==> config.mk <==
export PLATFORM = ihp-sg13g2
export DESIGN_NAME = clkdiv_monitor_flat
export DESIGN_NICKNAME = d
export VERILOG_FILES = /design/src/rtl/clkdiv_monitor_if.sv /design/src/rtl/clkdiv_monitor.sv /design/src/flat_wrapper.sv
export SDC_FILE = /design/constraint.sdc
export NUM_CORES = 1
export LEC_CHECK = 0
export BUFFER_PORTS_ARGS = -buffer_cell sg13g2_buf_4
export CORE_UTILIZATION = 25
export CTS_BUF_LIST = sg13g2_buf_2
export CTS_CLUSTER_SIZE = 6
export DETAILED_ROUTE_END_ITERATION = 16
export PLACE_DENSITY = 0.47
export RECOVER_POWER = 50
export SETUP_SLACK_MARGIN = 0.15
export SLEW_MARGIN = 10
export SYNTH_ARGS = -nofsm -noshare
export SYNTH_HDL_FRONTEND = slang
export SYNTH_SLANG_ARGS = --single-unit
==> constraint.sdc <==
create_clock -name clk -period 1.5 [get_ports clk]
set_clock_uncertainty 0.15 [all_clocks]
set_input_delay 0.3 -clock clk [delete_from_list [all_inputs] [get_ports clk]]
set_output_delay 0.3 -clock clk [all_outputs]
set_load 0.01 [all_outputs]
==> src/rtl/clkdiv_monitor_if.sv <==
// clkdiv_monitor_if: control inputs and measurement outputs of clkdiv_monitor.
interface clkdiv_monitor_if #(parameter int PW = 8, parameter int CW = 16);
    logic          en;
    logic          clr;
    logic          clkdiv_in;
    logic          rise_tick;
    logic          fall_tick;
    logic [PW-1:0] period;
    logic          period_vld;
    logic          lock;
    logic          err;
    logic [CW-1:0] edge_cnt;
    modport master (output en, clr, clkdiv_in,
                    input rise_tick, fall_tick, period, period_vld, lock, err, edge_cnt);
    modport slave  (input en, clr, clkdiv_in,
                    output rise_tick, fall_tick, period, period_vld, lock, err, edge_cnt);
endinterface

==> src/rtl/clkdiv_monitor.sv <==
// clkdiv_monitor: samples a divided clock, emits edge ticks, measures its period and tracks lock/error.
// Define CLKDIV_MON_SYNC2_EN to put a 2-flop synchronizer in front of the sampler.
module clkdiv_monitor #(
    parameter int EXP_PERIOD = 8,
    parameter int PW         = 8,
    parameter int CW         = 16,
    parameter int LOCK_CNT   = 4,
    parameter int TIMEOUT    = 32
) (
    input logic             clk,
    input logic             rst_n,
    clkdiv_monitor_if.slave bus
);
    localparam int MW = $clog2(LOCK_CNT + 1);
    typedef enum logic [1:0] {IDLE, SYNC, MEAS, LOCKED} state_t;
    state_t        state_q, state_d;
    logic          s_q, prev_q;
    logic          rise_tick_q, rise_tick_d, fall_tick_q, fall_tick_d;
    logic          period_vld_q, period_vld_d, lock_q, lock_d, err_q, err_d;
    logic [PW-1:0] pcnt_q, pcnt_d, period_q, period_d;
    logic [CW-1:0] edge_cnt_q, edge_cnt_d;
    logic [MW-1:0] match_q, match_d;
    logic          samp, act, meas, rise_evt, fall_evt, hit, tmo;
`ifdef CLKDIV_MON_SYNC2_EN
    logic [1:0] sync_q;
    always_ff @(posedge clk or negedge rst_n)
        if (!rst_n) sync_q <= '0;
        else sync_q <= {sync_q[0], bus.clkdiv_in};
    assign samp = sync_q[1];
`else
    assign samp = bus.clkdiv_in;
`endif
    assign act      = bus.en && state_q != IDLE;
    assign meas     = act && state_q != SYNC;
    assign rise_evt = s_q & ~prev_q;
    assign fall_evt = ~s_q & prev_q;
    assign hit      = pcnt_q == PW'(EXP_PERIOD);
    // a rise on the timeout cycle is a (mismatching) period, not a stall
    assign tmo      = !rise_evt && pcnt_q == PW'(TIMEOUT);
    always_ff @(posedge clk or negedge rst_n)
        if (!rst_n) begin
            state_q      <= IDLE;
            s_q          <= 1'b0;
            prev_q       <= 1'b0;
            rise_tick_q  <= 1'b0;
            fall_tick_q  <= 1'b0;
            period_vld_q <= 1'b0;
            lock_q       <= 1'b0;
            err_q        <= 1'b0;
            pcnt_q       <= '0;
            period_q     <= '0;
            edge_cnt_q   <= '0;
            match_q      <= '0;
        end else begin
            state_q      <= state_d;
            s_q          <= samp;
            prev_q       <= s_q;
            rise_tick_q  <= rise_tick_d;
            fall_tick_q  <= fall_tick_d;
            period_vld_q <= period_vld_d;
            lock_q       <= lock_d;
            err_q        <= err_d;
            pcnt_q       <= pcnt_d;
            period_q     <= period_d;
            edge_cnt_q   <= edge_cnt_d;
            match_q      <= match_d;
        end
    always_comb begin
        state_d = state_q;
        if (!bus.en) state_d = IDLE;
        else
            case (state_q)
                IDLE:    state_d = SYNC;
                SYNC:    state_d = rise_evt ? MEAS : SYNC;
                MEAS:    state_d = tmo ? SYNC
                                 : (rise_evt && hit && match_q == MW'(LOCK_CNT - 1)) ? LOCKED : MEAS;
                default: state_d = tmo ? SYNC : (rise_evt && !hit) ? MEAS : LOCKED;
            endcase
    end
    always_comb begin
        rise_tick_d  = act && rise_evt;
        fall_tick_d  = act && fall_evt;
        period_vld_d = meas && rise_evt;
        period_d     = period_vld_d ? pcnt_q : period_q;
        pcnt_d       = !act ? '0 : rise_evt ? PW'(1) : tmo ? '0 : pcnt_q + PW'(pcnt_q != '1);
        match_d      = (!act || tmo || (period_vld_d && !hit)) ? '0
                     : (period_vld_d && state_q == MEAS) ? match_q + MW'(1) : match_q;
        lock_d       = state_d == LOCKED;
        err_d        = (act && tmo) || (period_vld_d && !hit) || (err_q && !bus.clr);
        edge_cnt_d   = (bus.clr ? '0 : edge_cnt_q) + CW'(act && rise_evt);
    end
    assign bus.rise_tick  = rise_tick_q;
    assign bus.fall_tick  = fall_tick_q;
    assign bus.period     = period_q;
    assign bus.period_vld = period_vld_q;
    assign bus.lock       = lock_q;
    assign bus.err        = err_q;
    assign bus.edge_cnt   = edge_cnt_q;
endmodule

==> src/flat_wrapper.sv <==
// flat-port wrapper written by rule: the top's interface ports become plain ports
module clkdiv_monitor_flat 
#(
    parameter int EXP_PERIOD = 8,
    parameter int PW         = 8,
    parameter int CW         = 16,
    parameter int LOCK_CNT   = 4,
    parameter int TIMEOUT    = 32
)
  (clk, rst_n, bus_en, bus_clr, bus_clkdiv_in, bus_rise_tick, bus_fall_tick, bus_period, bus_period_vld, bus_lock, bus_err, bus_edge_cnt);
  clkdiv_monitor_if #(.PW(PW), .CW(CW)) bus_i ();
  input logic clk;
  input logic rst_n;
  input wire logic [$bits(bus_i.en)-1:0] bus_en;
  input wire logic [$bits(bus_i.clr)-1:0] bus_clr;
  input wire logic [$bits(bus_i.clkdiv_in)-1:0] bus_clkdiv_in;
  output wire logic [$bits(bus_i.rise_tick)-1:0] bus_rise_tick;
  output wire logic [$bits(bus_i.fall_tick)-1:0] bus_fall_tick;
  output wire logic [$bits(bus_i.period)-1:0] bus_period;
  output wire logic [$bits(bus_i.period_vld)-1:0] bus_period_vld;
  output wire logic [$bits(bus_i.lock)-1:0] bus_lock;
  output wire logic [$bits(bus_i.err)-1:0] bus_err;
  output wire logic [$bits(bus_i.edge_cnt)-1:0] bus_edge_cnt;
  assign bus_i.en = bus_en;
  assign bus_i.clr = bus_clr;
  assign bus_i.clkdiv_in = bus_clkdiv_in;
  assign bus_rise_tick = bus_i.rise_tick;
  assign bus_fall_tick = bus_i.fall_tick;
  assign bus_period = bus_i.period;
  assign bus_period_vld = bus_i.period_vld;
  assign bus_lock = bus_i.lock;
  assign bus_err = bus_i.err;
  assign bus_edge_cnt = bus_i.edge_cnt;
  clkdiv_monitor #(.EXP_PERIOD(EXP_PERIOD), .PW(PW), .CW(CW), .LOCK_CNT(LOCK_CNT), .TIMEOUT(TIMEOUT)) u_core (.clk(clk), .rst_n(rst_n), .bus(bus_i));
endmodule
==> results.sh <==
export IMPL_crit_chain="nand3_1, or2_2, nor4_1, mux2_1"
export IMPL_endpoint_kind="flip-flop"
export IMPL_synth_area_um2=3890
export IMPL_insertion_delay_ns=0.26
export IMPL_ys_ff_latch=44
export IMPL_synth_compound_area_frac=0.0500
export IMPL_synth_area_mux_share=0.0752
export IMPL_leakage_nw=665
export IMPL_clock_sinks=44
export IMPL_tap_cells=0
export IMPL_worst_slew_pin_slew_ns=0.232
export IMPL_status="completed"
export IMPL_layout_commonest_cell="dfrbpq_1"
export IMPL_ys_seq_area_frac=0.555
export IMPL_ys_types=29
export IMPL_cpMaxStageDelayCell="dfrbpq_1"
export IMPL_fin_crit_ns=1.28
export IMPL_powerDensity_nw_per_um2=453
export IMPL_wl_mm=7.19
export IMPL_fin_area_um2=4620
export IMPL_worstPathRequired_ns=1.50
export IMPL_drt_iter0_drc=82
export IMPL_synth_comb_area_leader="simple AND/OR/NAND/NOR gates"
export IMPL_die_area_um2=25500
export IMPL_num_vias=1664
export IMPL_multi_input_area_um2=1600
export IMPL_fmax_mhz=782
export IMPL_synth_warnings=1
export IMPL_critical_path_top_delay_family="simple AND/OR/NAND/NOR gates"
export IMPL_dpl_cell_count=260
export IMPL_syn_avg_cell_area_um2=18.2
export IMPL_path_class="flip-flop to flip-flop"
export IMPL_clockBufferDepth=2
export IMPL_die_w_um=160
export IMPL_wl_per_cell_um=25.8
export IMPL_gr_total_overflow=0
export IMPL_regArea_um2=2160
export IMPL_areaGrowthSynthToFinish_pct=18.8
export IMPL_post_route_drc_count=0
export IMPL_top_level_ports=34
export IMPL_port_buffers=33
export IMPL_start_util=0.258
export IMPL_cts_tree="done"
export IMPL_crit_start="u_core.bus.edge_cnt[2]"
export IMPL_vias_per_cell=5.96
export IMPL_crit_fanout=8
export IMPL_r2r_setup_slack_ns=0.22
export IMPL_cp_depth=4
export IMPL_endpoint="u_core.bus.edge_cnt[15]"
export IMPL_drv_fanout=0
export IMPL_whs_ns=0.0984
export IMPL_final_cells=279
export IMPL_hold_viol_final=0
export IMPL_reg2reg_from="u_core.bus.edge_cnt[2]"
export IMPL_final_cell_mix="dfrbpq_1 (44), buf_1 (26), nor2_1 (21), buf_4 (21), inv_1 (17)"
export IMPL_fin_nets=282
export IMPL_slowest_delay_ns=0.25
export IMPL_cp_start_kind="flip-flop"
export IMPL_drtAntennaViolNets=0
export IMPL_yosys_area_share_simple=0.239
export IMPL_gp_congestion=0.487
export IMPL_tns_ns=0
export IMPL_cp_buffers_inverters=0
export IMPL_fp_dieH_um=160
export IMPL_rsz0062_at_grt="true"
export IMPL_setup_violations=0
export IMPL_hp_class="primary input to flip-flop"
export IMPL_dp_slack_ns=0.0726
export IMPL_grt_pass1_vias=1774
export IMPL_diodes=0
export IMPL_max_slew_margin_rel=0.907
export IMPL_antenna_found_initial=0
export IMPL_synth_nets=219
export IMPL_drv_cap=0
export IMPL_n_fill_cell=1019
export IMPL_setup_slack_ns=0.221
export IMPL_cts_buffers=9
export IMPL_track_usage=0.0398
export IMPL_dp_final_hpwl_mm=5.42
export IMPL_irDropWorstVdd_mv=4.30
export IMPL_htreeDepth=3
export IMPL_r2r_end="u_core.bus.edge_cnt[15]"
export IMPL_post_synth_xor_area_fraction=0.0411
export IMPL_cp_data_arrival_time_ns=1.28
export IMPL_period_share=0.852
export IMPL_dr_pass1_iters=4
export IMPL_ff2ff_path_depth=4
export IMPL_syn_instance_count=214
export IMPL_rows=32
export IMPL_clk_pin_slew_ns=0.07
export IMPL_cts_root_buf="buf_2"
export IMPL_drive_above_1_share=0.143
export IMPL_grt_max_degree=9
export IMPL_core_um2=15000
export IMPL_grt_pass1_wl_mm=11.4
export IMPL_timing_final_max_slew_violations=0
export IMPL_dpl_cell_area_um2=4450
==> timing repair <==
action	4_1_cts	5_1_grt
endpoints found under the setup margin	0	24
setup buffers	0	5
gates resized for setup	0	5
hold buffers	1	0
hold endpoints to repair	1	0
==> worst reg2reg max path: stages, from the launching register on <==
cell      delay (ns)
dfrbpq_1        0.25
nand3_1         0.16
or2_2           0.23
nor4_1          0.19
mux2_1          0.19
==> flip-flops by register name (all words and copies together) (netlist names) <==
signal / count
u_core.s_q: 1
u_core.pcnt_q: 8
u_core.state_q: 2
u_core.bus.period: 8
u_core.bus.err: 1
u_core.match_q: 3
u_core.bus.fall_tick: 1
u_core.bus.edge_cnt: 16
u_core.bus.period_vld: 1
u_core.bus.lock: 1
u_core.bus.rise_tick: 1
u_core.prev_q: 1
==> layer usage <==
layer	up-vias	track usage	wire length, um
Metal3	29	0.0662	3340
Metal4	0	0	122
Metal2	738	0.0966	3730
Metal5	-	0	0
Metal1	897	-	-
==> synthesized netlist by cell type <==
master | instances | area, um2
a21o_1 | 2 | 25.4
a21oi_1 | 9 | 81.6
a221oi_1 | 1 | 14.5
and2_1 | 6 | 54.4
and4_2 | 1 | 16.3
buf_1 | 5 | 36.3
buf_2 | 2 | 18.1
buf_4 | 2 | 29.0
dfrbpq_1 | 44 | 2160
inv_1 | 13 | 70.8
mux2_1 | 15 | 272
mux2_2 | 1 | 20.0
nand2_1 | 9 | 65.3
nand2b_1 | 6 | 54.4
nand3_1 | 10 | 90.7
nand3b_1 | 2 | 25.4
nand4_1 | 6 | 65.3
nor2_1 | 21 | 152
nor2_2 | 1 | 10.9
nor2b_1 | 10 | 90.7
nor3_1 | 14 | 127
nor4_1 | 9 | 98.0
nor4_2 | 1 | 21.8
o21ai_1 | 8 | 72.6
or2_1 | 2 | 18.1
or3_1 | 2 | 25.4
or4_1 | 1 | 14.5
xnor2_1 | 9 | 131
xor2_1 | 2 | 29.0
==> final cells by class <==
type	count	area share
clock buffer	9	0.0177
clock inverter	4	0.00472
inverter	13	0.0153
multi-input combinational	148	0.346
sequential	44	0.467
timing repair buffer	61	0.149
==> stage by stage <==
stage	total power, mW	util
after floorplan	1.68	-
after detailed placement	1.74	0.296
after global routing	2.17	0.307
after CTS	2.12	0.304
final	2.09	0.307
after global placement	1.74	0.296
==> kinds of logic (layout without fill, tap and decap cells) <==
family,Yosys count,count (layout)
XOR/XNOR,11,11
AND/OR/NAND/NOR,101,101
flip-flops,44,44
AO/OA/AOI/OAI,20,20
buffers and inverters,22,87
multiplexers,16,16
==> worst min path at each step <==
stage / startpoint / end / slack, ns / cells past startpoint
final: bus_en / u_core.match_q[2] / 0.1 / 3
after global routing: bus_en / u_core.match_q[2] / 0.08 / 3
after CTS: rst_n / u_core.bus.edge_cnt[10] / 0.07 / 1
after detailed placement: u_core.s_q / u_core.prev_q / 0.08 / 0
after global placement: u_core.s_q / u_core.prev_q / 0.08 / 0
after floorplan: u_core.s_q / u_core.prev_q / 0.06 / 0
==> report_power, final <==
group | internal [mW] | switching (mW)
logic | 0.0385 | 0.0577
clock network | 0.127 | 0.259
registers | 1.59 | 0.0127
total | 1.76 | 0.330
(Power assumes the default switching activity.)
